==> config.mk <==
export PLATFORM = ihp-sg13g2
export DESIGN_NAME = vc_n_to_m_req_arbiter_flat
export DESIGN_NICKNAME = d
export VERILOG_FILES = /design/src/rtl/vector_cache_pkg.sv /design/src/rtl/vc_n_to_m_req_arbiter_if.sv /design/src/rtl/vc_rr_pick_m.sv /design/src/rtl/vc_n_to_m_req_arbiter.sv /design/src/flat_wrapper.sv
export SDC_FILE = /design/constraint.sdc
export NUM_CORES = 1
export LEC_CHECK = 0
export ABC_AREA = 1
export BUFFER_PORTS_ARGS = -buffer_cell sg13g2_buf_4
export CAP_MARGIN = 20
export CORE_MARGIN = 30
export CORE_UTILIZATION = 25
export CTS_CLUSTER_DIAMETER = 40
export DETAILED_ROUTE_END_ITERATION = 10
export PLACE_DENSITY_LB_ADDON = 0.3
export SLEW_MARGIN = 40
export SYNTH_ARGS = -nofsm -noshare
export SYNTH_HDL_FRONTEND = slang
export SYNTH_SLANG_ARGS = --single-unit
==> constraint.sdc <==
create_clock -name clk -period 9.6 [get_ports clk]
set_clock_uncertainty 0.05 [all_clocks]
set_input_delay 0.96 -clock clk [delete_from_list [all_inputs] [get_ports clk]]
set_output_delay 0.96 -clock clk [all_outputs]
set_load 0.01 [all_outputs]
==> src/rtl/vector_cache_pkg.sv <==
// Shared vector-cache types: request payload and the arbiter lane bundle.
// Sized for the widest lane configuration; narrower instances use the low bits.
package vector_cache_pkg;

  localparam int unsigned VC_LANE_IDX_MAX_W = 8;
  localparam int unsigned VC_LANE_SRC_MAX_W = 8;

  typedef struct packed {
    logic [31:0] addr;
    logic [7:0]  tag;
    logic        wr;
  } input_req_pld_t;

  typedef struct packed {
    input_req_pld_t                 pld;
    logic [VC_LANE_IDX_MAX_W-1:0]   mshr_idx;
    logic [VC_LANE_SRC_MAX_W-1:0]   src_id;
  } vc_arb_lane_t;

endpackage

==> src/rtl/vc_n_to_m_req_arbiter_if.sv <==
// Signal bundle between requesters, MSHR allocator, arbiter and tag_ctrl.
// Handshake: a request transfers on a cycle where v_req_vld[i] & v_req_rdy[i]; the
// requester holds vld/pld until then. The output bundle transfers when |out_vld & out_rdy.
interface vc_n_to_m_req_arbiter_if
  import vector_cache_pkg::*;
#(
  parameter int unsigned REQ_NUM         = 8,
  parameter int unsigned GRANT_NUM       = 2,
  parameter int unsigned ENTRY_IDX_WIDTH = 4
);
  localparam int unsigned SW = $clog2(REQ_NUM);
  localparam int unsigned CW = $clog2(GRANT_NUM + 1);

  logic [REQ_NUM-1:0]                          v_req_vld;
  input_req_pld_t [REQ_NUM-1:0]                v_req_pld;
  logic [REQ_NUM-1:0]                          v_req_rdy;
  logic [CW-1:0]                               mshr_free_cnt;
  logic [GRANT_NUM-1:0][ENTRY_IDX_WIDTH-1:0]   mshr_alloc_idx;
  logic [CW-1:0]                               mshr_alloc_cnt;
  logic [GRANT_NUM-1:0]                        out_vld;
  input_req_pld_t [GRANT_NUM-1:0]              out_pld;
  logic [GRANT_NUM-1:0][ENTRY_IDX_WIDTH-1:0]   out_mshr_idx;
  logic [GRANT_NUM-1:0][SW-1:0]                out_src_id;
  logic                                        out_rdy;

  modport slave (
    input  v_req_vld, v_req_pld, mshr_free_cnt, mshr_alloc_idx, out_rdy,
    output v_req_rdy, mshr_alloc_cnt, out_vld, out_pld, out_mshr_idx, out_src_id
  );

  modport master (
    output v_req_vld, v_req_pld, mshr_free_cnt, mshr_alloc_idx, out_rdy,
    input  v_req_rdy, mshr_alloc_cnt, out_vld, out_pld, out_mshr_idx, out_src_id
  );

endinterface

==> src/rtl/vc_rr_pick_m.sv <==
// Combinational rotating picker: scans mask from ptr upward (mod N) and
// returns the first up-to-limit set channels in scan order.
module vc_rr_pick_m #(
  parameter int unsigned N  = 8,
  parameter int unsigned M  = 2,
  parameter int unsigned PW = $clog2(N),
  parameter int unsigned CW = $clog2(M + 1)
) (
  input  logic [N-1:0]         mask,
  input  logic [PW-1:0]        ptr,
  input  logic [CW-1:0]        limit,
  output logic [M-1:0][PW-1:0] ids,
  output logic [CW-1:0]        cnt,
  output logic [N-1:0]         sel
);

  logic [PW:0]   sum;
  logic [PW-1:0] ch;
  int            taken;

  always_comb begin
    ids   = '0;
    sel   = '0;
    sum   = '0;
    ch    = '0;
    taken = 0;
    for (int k = 0; k < N; k++) begin
      // ptr < N and k < N, so a single conditional subtract implements mod N
      sum = {1'b0, ptr} + (PW+1)'(k);
      if (sum >= (PW+1)'(N)) sum = sum - (PW+1)'(N);
      ch = sum[PW-1:0];
      if (mask[ch] && (taken < int'(limit))) begin
        for (int g = 0; g < M; g++) begin
          if (g == taken) ids[g] = ch;
        end
        sel[ch] = 1'b1;
        taken   = taken + 1;
      end
    end
    cnt = CW'(taken);
  end

endmodule

==> src/rtl/vc_n_to_m_req_arbiter.sv <==
// REQ_NUM-to-GRANT_NUM round-robin request arbiter with MSHR binding and a registered output bundle.
// Define VC_ARB_AGE_EN to add saturating per-channel age counters that promote starved channels.
module vc_n_to_m_req_arbiter
  import vector_cache_pkg::*;
#(
  parameter int unsigned REQ_NUM         = 8,
  parameter int unsigned GRANT_NUM       = 2,
  parameter int unsigned ENTRY_IDX_WIDTH = 4,
  parameter int unsigned AGE_WIDTH       = 4
) (
  input  logic                                clk,
  input  logic                                rst,
  vc_n_to_m_req_arbiter_if.slave              bus,
  output logic [$clog2(REQ_NUM)-1:0]          dbg_rr_ptr,
  output logic [REQ_NUM-1:0][AGE_WIDTH-1:0]   dbg_age
);

  localparam int unsigned SW = $clog2(REQ_NUM);
  localparam int unsigned CW = $clog2(GRANT_NUM + 1);

  logic                          load;
  logic [CW-1:0]                 limit;
  logic [SW-1:0]                 rr_ptr;
  logic [SW-1:0]                 last_id;
  logic [SW-1:0]                 next_rr;
  logic [GRANT_NUM-1:0][SW-1:0]  pick_ids;
  logic [CW-1:0]                 pick_cnt;
  logic [REQ_NUM-1:0]            pick_sel;

  // An empty bundle or a draining one frees the output register for a new grant.
  assign load = ~(|bus.out_vld) | bus.out_rdy;

  always_comb begin
    limit = '0;
    if (load && !rst) begin
      limit = (bus.mshr_free_cnt > CW'(GRANT_NUM)) ? CW'(GRANT_NUM) : bus.mshr_free_cnt;
    end
  end

`ifdef VC_ARB_AGE_EN
  logic [REQ_NUM-1:0][AGE_WIDTH-1:0] age;
  logic [REQ_NUM-1:0]                aged;
  logic [GRANT_NUM-1:0][SW-1:0]      ids_a, ids_b;
  logic [CW-1:0]                     cnt_a, cnt_b, limit_b;
  logic [REQ_NUM-1:0]                sel_a, sel_b;

  always_comb begin
    for (int i = 0; i < REQ_NUM; i++) aged[i] = &age[i];
  end

  vc_rr_pick_m #(.N(REQ_NUM), .M(GRANT_NUM), .PW(SW), .CW(CW)) u_pick_aged (
    .mask(bus.v_req_vld & aged), .ptr(rr_ptr), .limit(limit),
    .ids(ids_a), .cnt(cnt_a), .sel(sel_a)
  );

  assign limit_b = limit - cnt_a;

  vc_rr_pick_m #(.N(REQ_NUM), .M(GRANT_NUM), .PW(SW), .CW(CW)) u_pick_rest (
    .mask(bus.v_req_vld & ~aged), .ptr(rr_ptr), .limit(limit_b),
    .ids(ids_b), .cnt(cnt_b), .sel(sel_b)
  );

  // Starved channels take the low lanes; the round-robin picks fill the remainder.
  always_comb begin
    pick_ids = '0;
    for (int g = 0; g < GRANT_NUM; g++) begin
      if (CW'(g) < cnt_a) pick_ids[g] = ids_a[g];
      for (int j = 0; j < GRANT_NUM; j++) begin
        if ((CW'(g) >= cnt_a) && ((CW'(g) - cnt_a) == CW'(j)) && (CW'(j) < cnt_b)) begin
          pick_ids[g] = ids_b[j];
        end
      end
    end
  end

  assign pick_cnt = cnt_a + cnt_b;
  assign pick_sel = sel_a | sel_b;

  always_ff @(posedge clk or posedge rst) begin
    if (rst) begin
      age <= '0;
    end else begin
      for (int i = 0; i < REQ_NUM; i++) begin
        if (bus.v_req_vld[i] && pick_sel[i]) age[i] <= '0;
        else if (bus.v_req_vld[i] && !aged[i]) age[i] <= age[i] + AGE_WIDTH'(1);
      end
    end
  end

  assign dbg_age = age;
`else
  vc_rr_pick_m #(.N(REQ_NUM), .M(GRANT_NUM), .PW(SW), .CW(CW)) u_pick (
    .mask(bus.v_req_vld), .ptr(rr_ptr), .limit(limit),
    .ids(pick_ids), .cnt(pick_cnt), .sel(pick_sel)
  );

  assign dbg_age = '0;
`endif

  assign bus.v_req_rdy      = pick_sel;
  assign bus.mshr_alloc_cnt = pick_cnt;
  assign dbg_rr_ptr         = rr_ptr;

  always_comb begin
    last_id = '0;
    for (int g = 0; g < GRANT_NUM; g++) begin
      if (CW'(g + 1) == pick_cnt) last_id = pick_ids[g];
    end
    next_rr = (last_id == SW'(REQ_NUM - 1)) ? '0 : last_id + SW'(1);
  end

  always_ff @(posedge clk or posedge rst) begin
    if (rst) begin
      bus.out_vld      <= '0;
      bus.out_pld      <= '0;
      bus.out_mshr_idx <= '0;
      bus.out_src_id   <= '0;
      rr_ptr           <= '0;
    end else begin
      if (load) begin
        for (int g = 0; g < GRANT_NUM; g++) begin
          if (CW'(g) < pick_cnt) begin
            bus.out_vld[g]      <= 1'b1;
            bus.out_pld[g]      <= bus.v_req_pld[pick_ids[g]];
            bus.out_mshr_idx[g] <= bus.mshr_alloc_idx[g];
            bus.out_src_id[g]   <= pick_ids[g];
          end else begin
            bus.out_vld[g]      <= 1'b0;
            bus.out_pld[g]      <= '0;
            bus.out_mshr_idx[g] <= '0;
            bus.out_src_id[g]   <= '0;
          end
        end
      end
      if (pick_cnt != '0) rr_ptr <= next_rr;
    end
  end

endmodule

==> src/flat_wrapper.sv <==
// flat-port wrapper written by rule: the top's interface ports become plain ports
module vc_n_to_m_req_arbiter_flat import vector_cache_pkg::*;
#(
  parameter int unsigned REQ_NUM         = 8,
  parameter int unsigned GRANT_NUM       = 2,
  parameter int unsigned ENTRY_IDX_WIDTH = 4,
  parameter int unsigned AGE_WIDTH       = 4
)
  (clk, rst, dbg_rr_ptr, dbg_age, bus_v_req_vld, bus_v_req_pld, bus_mshr_free_cnt, bus_mshr_alloc_idx, bus_out_rdy, bus_v_req_rdy, bus_mshr_alloc_cnt, bus_out_vld, bus_out_pld, bus_out_mshr_idx, bus_out_src_id);
  vc_n_to_m_req_arbiter_if #(.REQ_NUM(REQ_NUM), .GRANT_NUM(GRANT_NUM), .ENTRY_IDX_WIDTH(ENTRY_IDX_WIDTH)) bus_i ();
  input  logic clk;
  input  logic rst;
  output logic [$clog2(REQ_NUM)-1:0] dbg_rr_ptr;
  output logic [REQ_NUM-1:0][AGE_WIDTH-1:0] dbg_age;
  input wire logic [$bits(bus_i.v_req_vld)-1:0] bus_v_req_vld;
  input wire logic [$bits(bus_i.v_req_pld)-1:0] bus_v_req_pld;
  input wire logic [$bits(bus_i.mshr_free_cnt)-1:0] bus_mshr_free_cnt;
  input wire logic [$bits(bus_i.mshr_alloc_idx)-1:0] bus_mshr_alloc_idx;
  input wire logic [$bits(bus_i.out_rdy)-1:0] bus_out_rdy;
  output wire logic [$bits(bus_i.v_req_rdy)-1:0] bus_v_req_rdy;
  output wire logic [$bits(bus_i.mshr_alloc_cnt)-1:0] bus_mshr_alloc_cnt;
  output wire logic [$bits(bus_i.out_vld)-1:0] bus_out_vld;
  output wire logic [$bits(bus_i.out_pld)-1:0] bus_out_pld;
  output wire logic [$bits(bus_i.out_mshr_idx)-1:0] bus_out_mshr_idx;
  output wire logic [$bits(bus_i.out_src_id)-1:0] bus_out_src_id;
  assign bus_i.v_req_vld = bus_v_req_vld;
  assign bus_i.v_req_pld = bus_v_req_pld;
  assign bus_i.mshr_free_cnt = bus_mshr_free_cnt;
  assign bus_i.mshr_alloc_idx = bus_mshr_alloc_idx;
  assign bus_i.out_rdy = bus_out_rdy;
  assign bus_v_req_rdy = bus_i.v_req_rdy;
  assign bus_mshr_alloc_cnt = bus_i.mshr_alloc_cnt;
  assign bus_out_vld = bus_i.out_vld;
  assign bus_out_pld = bus_i.out_pld;
  assign bus_out_mshr_idx = bus_i.out_mshr_idx;
  assign bus_out_src_id = bus_i.out_src_id;
  vc_n_to_m_req_arbiter #(.REQ_NUM(REQ_NUM), .GRANT_NUM(GRANT_NUM), .ENTRY_IDX_WIDTH(ENTRY_IDX_WIDTH), .AGE_WIDTH(AGE_WIDTH)) u_core (.clk(clk), .rst(rst), .bus(bus_i), .dbg_rr_ptr(dbg_rr_ptr), .dbg_age(dbg_age));
endmodule
Word-level counts from Yosys, hierarchy flattened
Index checks and enable logic that the tools add are counted.

storage, ports and cells
  bits in read-only memories = 0
  memory bits (writable) = 0
  word-level logic and storage cells = 213
  bits in registers = 101
  bits in latches = 0
  output and inout port bits = 143
  input port bits = 349
  memories kept = 0

operators by class
  $mul = 0
  eq/ne operators = 10
  magnitude comparators = 37
  multiplexer cells = 95
  bitwise gates (word level) = 9
  div/mod/pow operators = 0
  shift-type cells = 0
  reduce and logical (&&, ||, !) cells = 27
  $add $sub $neg = 23

operators with widths
  kind                                                                                 number
  41-bit binary-select mux with 3-bit select                                           2
  2-bit by 32-bit equality test with 1-bit output, first input constant                7
  32-bit logical NOT                                                                   7
  32-bit by 3-bit < comparator with 1-bit output                                       7
  32-bit by 2-bit adder with 32-bit output, second input constant                      6
  32-bit two-way mux                                                                   6
  41-bit two-way mux                                                                   4
  3-bit two-way mux                                                                    28
  8-bit two-way mux                                                                    8
  8-bit OR                                                                             7
  6-bit two-way mux                                                                    7
  3-bit by 4-bit < comparator with 1-bit output, second input constant                 10
  4-bit greater-or-equal comparator, second input constant                             7
  1-bit binary-select mux with 3-bit select                                            8
  1-bit demux with 3-bit select                                                        8
  3-bit by 1-bit greater-or-equal comparator with 1-bit output, second input constant  8
  3-bit by 1-bit subtractor with 3-bit output, second input constant                   8
  1-bit two-way mux                                                                    19
  1-bit logical AND                                                                    17
  3-bit by 3-bit adder with 4-bit output, second input constant                        4
  3-bit by 2-bit adder with 4-bit output, second input constant                        2
  4-bit two-way mux                                                                    2
  1-bit by 2-bit < comparator with 1-bit output, first input constant                  3
  2-bit two-way mux                                                                    3
  other kinds (13)                                                                     13

Logic depth before layout (Yosys ltp)
Gate-level depths: netlist of run 1.

  word-level depth = 34
  mapped depth = 51

By module
Synthesis of run 1 repeated with hierarchy kept, for this count alone.

second synthesis, totals
  cells, all modules = 2071
  area, all modules = 21195.9 µm²

modules (own cells, without submodules)
  module                 cells each  area an instance (µm²)  times used
  vc_n_to_m_req_arbiter  1764        18583.2                 1
  vc_rr_pick_m           307         2612.7                  1

Worst setup path before layout of run 1
No wires, ideal clock.

  kind = input -> output
  from = input rst
  to = output bus_mshr_alloc_cnt[1]
  stages = 38
  buffers on the path = 9
  arrival time = 5048 ps
  slack = 3542 ps
  required time = 8590 ps
  cells stage by stage = inv_1 -> nand3_1 -> buf_2 -> inv_1 -> nand4_1 -> buf_4 -> nand2_2 -> nand2_2 -> nand2_2 -> nand3_1 -> buf_2 -> nand3_1 -> nand2_2 -> nand3_1 -> buf_4 -> nand2_2 -> nand2_2 -> nand2_2 -> [... 2 more ...] -> inv_4 -> nand2_2 -> nand2b_2 -> nand2_2 -> nand3_1 -> buf_4 -> nand2_2 -> nand2_2 -> nand2_2 -> nand3_1 -> buf_8 -> nand2_2 -> nand2_2 -> nand2_2 -> nand3_1 -> buf_2 -> nand2b_1 -> buf_1

on the way
  word-level cells in the longest chain between the ends = 27

ends and longest elaborated chain
  element                                         RTL line                     source
  start, declared                                 flat_wrapper.sv:12           input logic rst;
  1-bit logical NOT *                             vc_n_to_m_req_arbiter.sv:35  if (load && !rst) begin
  1-bit logical AND *                             vc_n_to_m_req_arbiter.sv:35
  2-bit two-way mux *                             vc_n_to_m_req_arbiter.sv:35
  1-bit by 2-bit < comparator with 1-bit output   vc_rr_pick_m.sv:32           if (mask[ch] && (taken < int'(limit))) begin
  1-bit logical AND                               vc_rr_pick_m.sv:32
  1-bit two-way mux                               vc_rr_pick_m.sv:32
  32-bit by 3-bit < comparator with 1-bit output  vc_rr_pick_m.sv:32
  1-bit logical AND                               vc_rr_pick_m.sv:32
  [... 11 more ...]                               --
  1-bit logical AND                               vc_rr_pick_m.sv:32
  32-bit two-way mux                              vc_rr_pick_m.sv:32
  32-bit by 3-bit < comparator with 1-bit output  vc_rr_pick_m.sv:32
  1-bit logical AND                               vc_rr_pick_m.sv:32
  32-bit two-way mux                              vc_rr_pick_m.sv:32
  32-bit by 3-bit < comparator with 1-bit output  vc_rr_pick_m.sv:32
  1-bit logical AND                               vc_rr_pick_m.sv:32
  2-bit two-way mux *                             vc_rr_pick_m.sv:32
  end, declared                                   flat_wrapper.sv:21           output wire logic [$bits(bus_i.mshr_alloc_cnt)-1:0] bus_mshr_alloc_cnt;

Mark *: on every way between the ends. The rest lies on a longest branch, timed or not.

Final worst setup path of run 1
  from = input bus_out_rdy
  to = register u_core.bus.out_pld[14] (netlist name)

on the way
  word-level cells in the longest chain between the ends = 30

ends and longest elaborated chain
  element                                                                                      RTL line                                source
  start, declared                                                                              flat_wrapper.sv:19                      input wire logic [$bits(bus_i.out_rdy)-1:0] bus_out_rdy;
  1-bit OR *                                                                                   vc_n_to_m_req_arbiter.sv:31             assign load = ~(|bus.out_vld) | bus.out_rdy;
  1-bit logical AND                                                                            vc_n_to_m_req_arbiter.sv:35
  2-bit two-way mux                                                                            vc_n_to_m_req_arbiter.sv:35
  1-bit by 2-bit < comparator with 1-bit output                                                vc_rr_pick_m.sv:32
  1-bit logical AND                                                                            vc_rr_pick_m.sv:32
  1-bit two-way mux                                                                            vc_rr_pick_m.sv:32
  32-bit by 3-bit < comparator with 1-bit output                                               vc_rr_pick_m.sv:32
  1-bit logical AND                                                                            vc_rr_pick_m.sv:32
  [... 14 more ...]                                                                            --
  1-bit logical AND                                                                            vc_rr_pick_m.sv:32
  32-bit two-way mux                                                                           vc_rr_pick_m.sv:32
  32-bit by 3-bit < comparator with 1-bit output / 32-bit logical NOT (equally long branches)  vc_rr_pick_m.sv:32, vc_rr_pick_m.sv:34
  1-bit logical AND / 3-bit two-way mux (equally long branches)                                vc_rr_pick_m.sv:32, vc_rr_pick_m.sv:34
  6-bit two-way mux                                                                            vc_rr_pick_m.sv:32
  41-bit binary-select mux with 3-bit select                                                   vc_n_to_m_req_arbiter.sv:124            bus.out_pld[g] <= bus.v_req_pld[pick_ids[g]];
  41-bit two-way mux (implied by the code)                                                     vc_n_to_m_req_arbiter.sv:124
  41-bit two-way mux                                                                           vc_n_to_m_req_arbiter.sv:122            if (CW'(g) < pick_cnt) begin

Mark *: on every way between the ends. The rest lies on a longest branch, timed or not. The select of a mux whose other input is x is not followed.
A chain may end at the register's enable or synchronous reset.

==> impl_metrics.ini, run 1 <==
[outcome]
run_status = finished, violations left
failed_checks = fanout limit

[critical_path]
cp-endpoint = u_core.bus.out_pld[14]
worst_setup_path_start_kind = primary input
worst_path_most_repeated_cell = sg13g2_nand2_2
critical_path.n_buffers_inverters = 7
timing.reg2reg.worst_path_depth = 40
critPathSlowestCell = sg13g2_nand4_1
critPathLaunch = bus_out_rdy
timing.critical_path.max_delay_family = simple AND/OR/NAND/NOR gates
required_ps = 9670
timing.rr.end = u_core.bus.out_pld[14]
worst_r2r_startpoint = u_core.dbg_rr_ptr[0]
end_kind = flip-flop
critical_path.max_stage_delay_ps = 470
worstSetupPathType = in -> reg
worst_ep_arrival_time_ps = 5830
crit_fanout = 8
reg2reg_slack_ps = 4060
depth_of_the_critical_timing_path_with_buffers_and_inverters_included = 40

[detailed_routing]
finalWirelength_mm = 104.3
dr_wl_metal3_mm = 50.38
vias_per_cell = 6.044
post-route-drc-count = 0
routedWlPerCell_um = 35.86
via_count = 17581
postRouteAntennaNets = 0
wl_metal2_mm = 49.26
firstDrtPassIters = 5
maxUsedRoutingLayer = Metal5
wl_metal4_mm = 4.545
dr.first_iter.drc_count = 1054

[clock_tree]
cts_made_buffers = 17
cts.clk_slew.worst_paths_ps = 30
max-clock-path-buffers = 2
cts.sinks = 101
clock_latency_ps = 230
cts_tree = done
setup_fix_bufs_post_cts = 0
cts-hold-fix-buffers = 0
post_cts_resize_count = 0
cts_root_buf = sg13g2_buf_16
ctsHtreeMaxLevel = 4

[floorplan]
row_count = 83
floorplan.io_pins = 492
initial_core_util_pct = 25.09
width_of_the_chip_um = 374.6
total_number_of_tap_cells = 0
floorplan.core_area_um2 = 98640
dieHeight_um = 374.6
die_area_um2 = 140400

[global_route]
antenna_found_initial = 0
grt_pass1_vias = 17825
grt_start_max_net_pins = 17
gr-usage-all-layers_pct = 9.391
wire_length_of_the_first_global_routing_pass_mm = 145.6
grt_overflow = 0

[placement]
dp_hpwl_mm = 90.77
globalplace.congestion = 0.6265
post-place-cells = 2881
buffer_ports.inserted = 459

[final_layout]
multi_input_area_um2 = 15260
diodes = 0
layout.nets = 3249
post-route-util_pct = 31.73
register_area_um2 = 4948
finish.cell_count_without_fillers = 2909
nFillCells = 6960
syn2layout_area_growth_pct = 26.47
post_route_cells_drive_above_1_share_pct = 18.12

[synth]
yosysSeqAreaShare_pct = 19.99
netlist_area_um2 = 24750
yosysWarningCount = 1
synth_seq_cells = 101
netlist_instances = 2358
synthDistinctLibCells = 30
synthesis.area_per_instance_um2 = 10.50

[timing]
final_critical_delay_including_setup_and_external_delays_ps = 5758
finalMaxSlewViolations = 0
fanout_violations = 1
rsz0062_at_grt = false
report.final.setup_viol = 0
relSlewSlack_pct = 71.71
finalHoldViolations = 0
timing.setup.tns_ps = 0
achievable-frequency_mhz = 173.7
timing_worst_slew_pin_value_ps = 709.3
fin_crit_sh_pct = 59.98

[run]
drv.max_cap_violation_count = 0

[min_path]
holdCritPathClass = reg -> reg
-- synthesized netlist by cell type (all sizes together) --
cell type	instances	area share [%]
nand3	787	29
a22oi	2	0.088
a221oi	4	0.23
nand2b	122	4.5
o21ai	39	1.4
dfrbpq	101	20
nor3	13	0.48
nor2	74	2.2
xor2	2	0.12
nor4	10	0.44
nand4	6	0.26
nand3b	49	2.5
tielo	1	0.029
a21o	3	0.15
xnor2	5	0.29
inv	227	5.2
a21oi	21	0.77
nand2	636	19
buf	254	13
mux2	2	0.15
-- per-layer routing --
metal | up-vias | track usage [%]
Metal1 | 8748 | -
Metal2 | 8234 | 21.23
Metal3 | 586 | 16.46
Metal4 | 13 | 0.2747
Metal5 | - | 0.03112
-- placed cells by master (no fill, tap or decap) --
cell             count
sg13g2_inv_8         1
sg13g2_nor2_2        2
sg13g2_inv_4         5
sg13g2_nand2_2      37
sg13g2_a21oi_1      21
sg13g2_o21ai_1      39
sg13g2_mux2_1        2
sg13g2_nand2_1     599
sg13g2_dfrbpq_1    101
sg13g2_xnor2_1       5
sg13g2_xor2_1        2
sg13g2_inv_1       227
sg13g2_nor3_1       13
sg13g2_buf_1       287
sg13g2_nand2b_2      1
sg13g2_a21o_1        3
sg13g2_a221oi_1      4
sg13g2_nand3_1     787
sg13g2_buf_4       459
sg13g2_nand4_1       6
sg13g2_buf_16       17
sg13g2_nand2b_1    121
sg13g2_nor2_1       72
sg13g2_nor4_1       10
sg13g2_inv_2         5
sg13g2_nand3b_1     49
sg13g2_tielo        32
sg13g2_a22oi_1       2
-- tightest hold or removal path, stage by stage, from the launching register on --
cell             delay, ps
sg13g2_dfrbpq_1        180
sg13g2_nand2_1          40
sg13g2_nand2_1          40
-- cell families (layout without fill, tap and decap cells) --
family	Yosys count	after routing	share of synthesized area, %
compound gates	69	69	2.675
other cells	1	32	0.02932
flops	101	101	19.99
mux	2	2	0.1466
simple gates	1697	1697	58.43
buf+inv	481	1001	18.32
xor+xnor	7	7	0.4105
-- metrics by stage --
stage / hold WS (ps) / cell area, um2 / setup WS, ps
after global routing: 251.6 / 31300 / 3491
final: 244.1 / 31300 / 3842
after global placement: 235.3 / 30470 / 3825
after detailed placement: 237.4 / 30470 / 3708
after CTS: 248.1 / 31300 / 3999
after floorplan: 244.1 / 24980 / 3542
-- area by class of cell --
type                            count  area share (%)
Multi-Input combinational cell   1775           48.75
Inverter                          227           4.104
Clock inverter                     11          0.1913
Timing Repair Buffer              746           27.94
Clock buffer                       17           2.463
Sequential cell                   101           15.81
Tie cell                           32          0.7419
-- registers in the layout, indices dropped and copies added (netlist names) --
signal                   flops
u_core.bus.out_pld          82
u_core.dbg_rr_ptr            3
u_core.bus.out_vld           2
u_core.bus.out_src_id        6
u_core.bus.out_mshr_idx      8
-- how the worst min path moves through the flow --
stage                                     from                    endpoint  slack [ps]  cells after the start
floorplan           u_core.bus.out_mshr_idx[0]  u_core.bus.out_mshr_idx[0]         240                      2
global placement        u_core.bus.out_pld[13]      u_core.bus.out_pld[13]         240                      2
detailed placement      u_core.bus.out_pld[58]      u_core.bus.out_pld[58]         240                      2
CTS                 u_core.bus.out_mshr_idx[3]  u_core.bus.out_mshr_idx[3]         250                      2
global route            u_core.bus.out_pld[58]      u_core.bus.out_pld[58]         250                      2
finish                  u_core.bus.out_pld[21]      u_core.bus.out_pld[21]         240                      2
Power of run 1 is not shown: default switching activity piles up to over one toggle a cycle in this logic, so the estimate is an artifact.
==> run 2: changes to the inputs <==
Clock period 9.6 ns to 5.2 ns, I/O delays scaled along.
==> impl_metrics.ini, run 2 (synthesized netlist as in run 1, its figures left out) <==
[outcome]
run_status = finished, violations left
failed_checks = fanout limit

[detailed_routing]
vias_per_cell = 5.953
routedWlPerCell_um = 35.93
postRouteAntennaNets = 0
finalWirelength_mm = 105.8
via_count = 17526
firstDrtPassIters = 7
post-route-drc-count = 0
dr.first_iter.drc_count = 1318

[min_path]
hold_depth = 2
whs_endpoint = u_core.bus.out_pld[20]
timing.hold.worst.start = u_core.bus.out_pld[20]
holdCritPathClass = reg -> reg

[final_layout]
largest_registers_in_the_final_layout = u_core.bus.out_pld (82), u_core.bus.out_mshr_idx (8), u_core.bus.out_src_id (6)
syn2layout_area_growth_pct = 27.70
post_route_cells_drive_above_1_share_pct = 18.72
diodes = 0
register_name_with_the_most_flops = u_core.bus.out_pld
layout.cells.most_common_list = 787 x sg13g2_nand3_1, 599 x sg13g2_nand2_1, 460 x sg13g2_buf_4
largest_register_ffs = 82
layout.nets = 3284
final_common_cell = sg13g2_nand3_1
nFillCells = 7025
finish.cell_count_without_fillers = 2944

[timing]
fin_crit_sh_pct = 90.33
timing_worst_slew_pin_value_ps = 434.6
achievable-frequency_mhz = 212.9
finalMaxSlewViolations = 0
report.final.setup_viol = 0
finalHoldViolations = 0
relSlewSlack_pct = 82.67
final_critical_delay_including_setup_and_external_delays_ps = 4697
fanout_violations = 1

[clock_tree]
cts.sinks = 101
clock_latency_ps = 260
cts_root_buf = sg13g2_buf_16
cts-hold-fix-buffers = 0
cts_made_buffers = 17
cts_tree = done
max-clock-path-buffers = 2
cts.clk_slew.worst_paths_ps = 30
ctsHtreeMaxLevel = 4

[global_route]
grt_start_max_net_pins = 17
antenna_found_initial = 0
gr-usage-all-layers_pct = 9.570
grt_pass1_vias = 17687
grt_overflow = 0
wire_length_of_the_first_global_routing_pass_mm = 147.7

[placement]
post-place-cells = 2898
globalplace.congestion = 0.6233
dp_hpwl_mm = 91.68
buffer_ports.inserted = 459

[critical_path]
crit_fanout = 8
timing.reg2reg.worst_path_depth = 44
worst_path_most_repeated_cell = sg13g2_nand2_2
worst_setup_path_start_kind = flip-flop
critPathSlowestCell = sg13g2_dfrbpq_2
required_ps = 5270
reg2reg_slack_ps = 500
critical_path.max_stage_delay_ps = 250
worst_r2r_startpoint = u_core.dbg_rr_ptr[0]
timing.rr.end = u_core.bus.out_pld[36]
end_kind = flip-flop
worst_ep_arrival_time_ps = 4770
worstSetupPathType = reg -> reg

[run]
drv.max_cap_violation_count = 0

[floorplan]
width_of_the_chip_um = 374.6
floorplan.core_area_um2 = 98640
row_count = 83
total_number_of_tap_cells = 0
floorplan.io_pins = 492
initial_core_util_pct = 25.09
die_area_um2 = 140400
dieHeight_um = 374.6
[run 2: cell count changes in the layout (fill, tap and decap cells not counted), sizes merged]
cell / delta
buf: +35
[run 2: layer usage]
metal	wire length (um)	GRT usage, %	vias to the layer above
Metal1	-	-	8827
Metal2	51230	22.32	8151
Metal3	50370	16.38	535
Metal4	4060	0.1182	13
Metal5	120	0	-
[run 2: worst max-delay path by stage]
| stage | start | endpoint |
|---|---|---|
| floorplan | rst | bus_mshr_alloc_cnt[1] |
| global placement | rst | u_core.bus.out_pld[34] |
| detailed placement | rst | u_core.bus.out_pld[34] |
| CTS | u_core.dbg_rr_ptr[0] | u_core.bus.out_pld[34] |
| global route | u_core.dbg_rr_ptr[0] | u_core.bus.out_pld[75] |
| finish | u_core.dbg_rr_ptr[0] | u_core.bus.out_pld[36] |
[run 2: area by class of cell]
| class | instances | area (um2) | share of cell area, % |
|---|---|---|---|
| sequential | 101 | 4950 | 15.66 |
| timing repair buffer | 781 | 9047 | 28.62 |
| tie | 32 | 232.2 | 0.7348 |
| clock buffer | 17 | 771.1 | 2.440 |
| multi-input combinational | 1775 | 15260 | 48.29 |
| inverter | 227 | 1285 | 4.065 |
| clock inverter | 11 | 59.88 | 0.1894 |
[run 2: metrics by stage]
| stage | cell area (um2) | TNS (ps) | util (%) | hold slack [ps] | setup slack [ps] |
|---|---|---|---|---|---|
| 3_5_place_dp | 30620 | 0 | 31.05 | 235.9 | 244.0 |
| 3_3_place_gp | 30620 | 0 | 31.05 | 236.1 | 285.0 |
| 5_1_grt | 31610 | -9.382 | 32.04 | 232.9 | -7.461 |
| 6_report | 31610 | 0 | 32.04 | 241.4 | 502.6 |
| 4_1_cts | 31450 | 0 | 31.89 | 244.6 | 330.3 |
| 2_1_floorplan | 24980 | 0 | - | 244.1 | 22.36 |
[run 2: critical path, delay by kind of cell, from the launching register on]
| family | cells | cell delay (ps) |
|---|---|---|
| compound gates | 1 | 120 |
| buf+inv | 8 | 1230 |
| flops | 1 | 250 |
| simple gates | 35 | 2890 |
[run 2: timing repair]
item                       CTS  global route
setup endpoints to repair    0            89
setup buffers                0            18
gates resized for setup      0             6
Power of run 2 is left out for the same reason.
==> run 3: changes to the inputs <==
Settings changed: ABC_AREA 1 to unset, CAP_MARGIN 20 to unset, CTS_BUF_LIST set to sg13g2_buf_4 sg13g2_buf_8.
==> impl_metrics.ini, run 3 <==
[final_layout]
nFillCells = 5421
post_route_cells_drive_above_1_share_pct = 30.49
layout.nets = 2111
largest_registers_in_the_final_layout = u_core.bus.out_pld (82), u_core.bus.out_mshr_idx (8), u_core.bus.out_src_id (6)
post-route-util_pct = 32.84
register_name_with_the_most_flops = u_core.bus.out_pld
final_common_cell = sg13g2_buf_4
syn2layout_area_growth_pct = 30.38
largest_register_ffs = 82
layout.cells.most_common_list = 464 x sg13g2_buf_4, 183 x sg13g2_mux2_1, 149 x sg13g2_buf_1
finish.cell_count_without_fillers = 1771
diodes = 0

[outcome]
run_status = finished, violations left
failed_checks = fanout limit

[floorplan]
floorplan.core_area_um2 = 82740
row_count = 76
die_area_um2 = 121600
total_number_of_tap_cells = 0
floorplan.io_pins = 492
dieHeight_um = 348.7
width_of_the_chip_um = 348.7
initial_core_util_pct = 25.18

[clock_tree]
setup_fix_bufs_post_cts = 0
cts-hold-fix-buffers = 0
cts.clk_slew.worst_paths_ps = 40
max-clock-path-buffers = 2
ctsHtreeMaxLevel = 4
cts.sinks = 101
cts_made_buffers = 17
cts_root_buf = sg13g2_buf_8
post_cts_resize_count = 0
cts_tree = done
clock_latency_ps = 270

[critical_path]
timing.reg2reg.worst_path_depth = 19
crit_fanout = 8
worst_r2r_startpoint = u_core.dbg_rr_ptr[2]
worst_ep_arrival_time_ps = 4500
worstSetupPathType = reg -> reg
worst_setup_path_start_kind = flip-flop
required_ps = 5280
reg2reg_slack_ps = 780
timing.rr.end = u_core.bus.out_pld[35]
end_kind = flip-flop

[detailed_routing]
dr.first_iter.drc_count = 889
finalWirelength_mm = 87.29
postRouteAntennaNets = 0
routedWlPerCell_um = 49.29
vias_per_cell = 6.917
firstDrtPassIters = 5
via_count = 12250
post-route-drc-count = 0

[synth]
yosys-top-cells-area = sg13g2_dfrbpq_1 24%, sg13g2_mux2_1 16%, sg13g2_mux4_1 16%
netlist.top_cell.by_area = sg13g2_dfrbpq_1
post-synth-top-area-fraction_pct = 23.75
netlist_area_um2 = 20840
synthTopCellsByCount = 183 x sg13g2_mux2_1, 143 x sg13g2_a22oi_1, 119 x sg13g2_nand2_1
top_count_cell_post_synth = sg13g2_mux2_1
synthesis.area_per_instance_um2 = 16.50
yosysSeqAreaShare_pct = 23.75
netlist_instances = 1263
synth_flop_cell = sg13g2_dfrbpq_1
synth_seq_cells = 101
synthDistinctLibCells = 40
yosysWarningCount = 1

[timing]
achievable-frequency_mhz = 226.2
report.final.setup_viol = 0
relSlewSlack_pct = 64.57
fin_crit_sh_pct = 85.03
fanout_violations = 1
timing_worst_slew_pin_value_ps = 888.4
final_critical_delay_including_setup_and_external_delays_ps = 4421
finalMaxSlewViolations = 0
finalHoldViolations = 0
rsz0062_at_grt = false
timing.setup.tns_ps = 0

[placement]
dp_hpwl_mm = 75.67
buffer_ports.inserted = 459
post-place-cells = 1743
globalplace.congestion = 0.6244

[min_path]
whs_endpoint = u_core.bus.out_pld[25]
hold_depth = 2
holdCritPathClass = reg -> reg
timing.hold.worst.start = u_core.bus.out_pld[25]

[global_route]
antenna_found_initial = 0
gr-usage-all-layers_pct = 9.091
grt_start_max_net_pins = 17
grt_overflow = 0
grt_pass1_vias = 12879
wire_length_of_the_first_global_routing_pass_mm = 118.6

[run]
drv.max_cap_violation_count = 0
==> run 3: changes by cell type after synthesis, sizes merged, moves of 119 or more <==
cell / delta
nand3: -745
a22oi: +141
nand2b: -119
inv: -208
nand2: -504
mux2: +182
==> run 3: cell families (layout without fill, tap and decap cells) <==
| kind of cell | count (synthesis) | after routing | synth area share (%) |
|---|---|---|---|
| AOI/OAI and AO/OA | 309 | 309 | 15.72 |
| xor gates and xnor gates | 7 | 7 | 0.4878 |
| buffers and inverters | 208 | 685 | 12.44 |
| DFF | 101 | 101 | 23.75 |
| muxes | 271 | 271 | 31.95 |
| other | 1 | 32 | 0.03484 |
| and+or+nand+nor | 366 | 366 | 15.62 |
==> run 3: final cells by class <==
type,instances,area (um2),share of cell area [%]
multi-input combinational,953,13290,48.92
timing repair buffer,638,8130,29.93
sequential,101,4948,18.21
clock buffer,17,401.0,1.476
tie,32,232.2,0.8549
inverter,19,105.2,0.3874
clock inverter,11,59.88,0.2204
==> run 3: worst max path at each step <==
stage / from / endpoint / slack (ps) / cells after the start
finish: u_core.dbg_rr_ptr[2] / u_core.bus.out_pld[35] / 780 / 19
global placement: rst / u_core.bus.out_pld[32] / 830 / 18
floorplan: rst / u_core.bus.out_pld[15] / 760 / 22
detailed placement: rst / u_core.bus.out_pld[18] / 690 / 18
global route: u_core.dbg_rr_ptr[2] / u_core.bus.out_pld[19] / 350 / 19
CTS: u_core.dbg_rr_ptr[2] / u_core.bus.out_pld[35] / 800 / 19
==> run 3: worst max-delay path: stages, from the launching register on <==
cell,delay [ps]
sg13g2_dfrbpq_1,230
sg13g2_buf_2,140
sg13g2_buf_1,170
sg13g2_mux2_1,150
sg13g2_a22oi_1,90
sg13g2_a221oi_1,350
sg13g2_buf_1,240
sg13g2_nor3_1,80
sg13g2_a21o_1,130
sg13g2_a221oi_1,250
sg13g2_a221oi_1,340
sg13g2_nor3_2,190
sg13g2_nor3_2,110
sg13g2_a221oi_1,720
sg13g2_buf_1,320
sg13g2_buf_1,260
sg13g2_mux2_1,220
sg13g2_or3_1,140
sg13g2_nand3_1,50
sg13g2_o21ai_1,60
==> run 3: per-stage QoR <==
stage	area, um2	hold WS, ps	worst slack (ps)
6_report	27170	238.1	778.6
3_5_place_dp	26710	229.7	694.4
3_3_place_gp	26710	225.4	826.6
5_1_grt	27170	255.4	348.7
2_1_floorplan	21060	237.2	761.3
4_1_cts	27170	239.7	801.8
==> run 3: layer usage <==
layer   vias to the layer above  routed length [um]  global-route usage, %
Metal1                     5847                   -                      -
Metal2                     5984               45210                  22.34
Metal3                      417               38530                  14.49
Metal4                        2                3508                 0.3332
Metal5                        -                  49                      0
Power of run 3 is left out for the same reason.
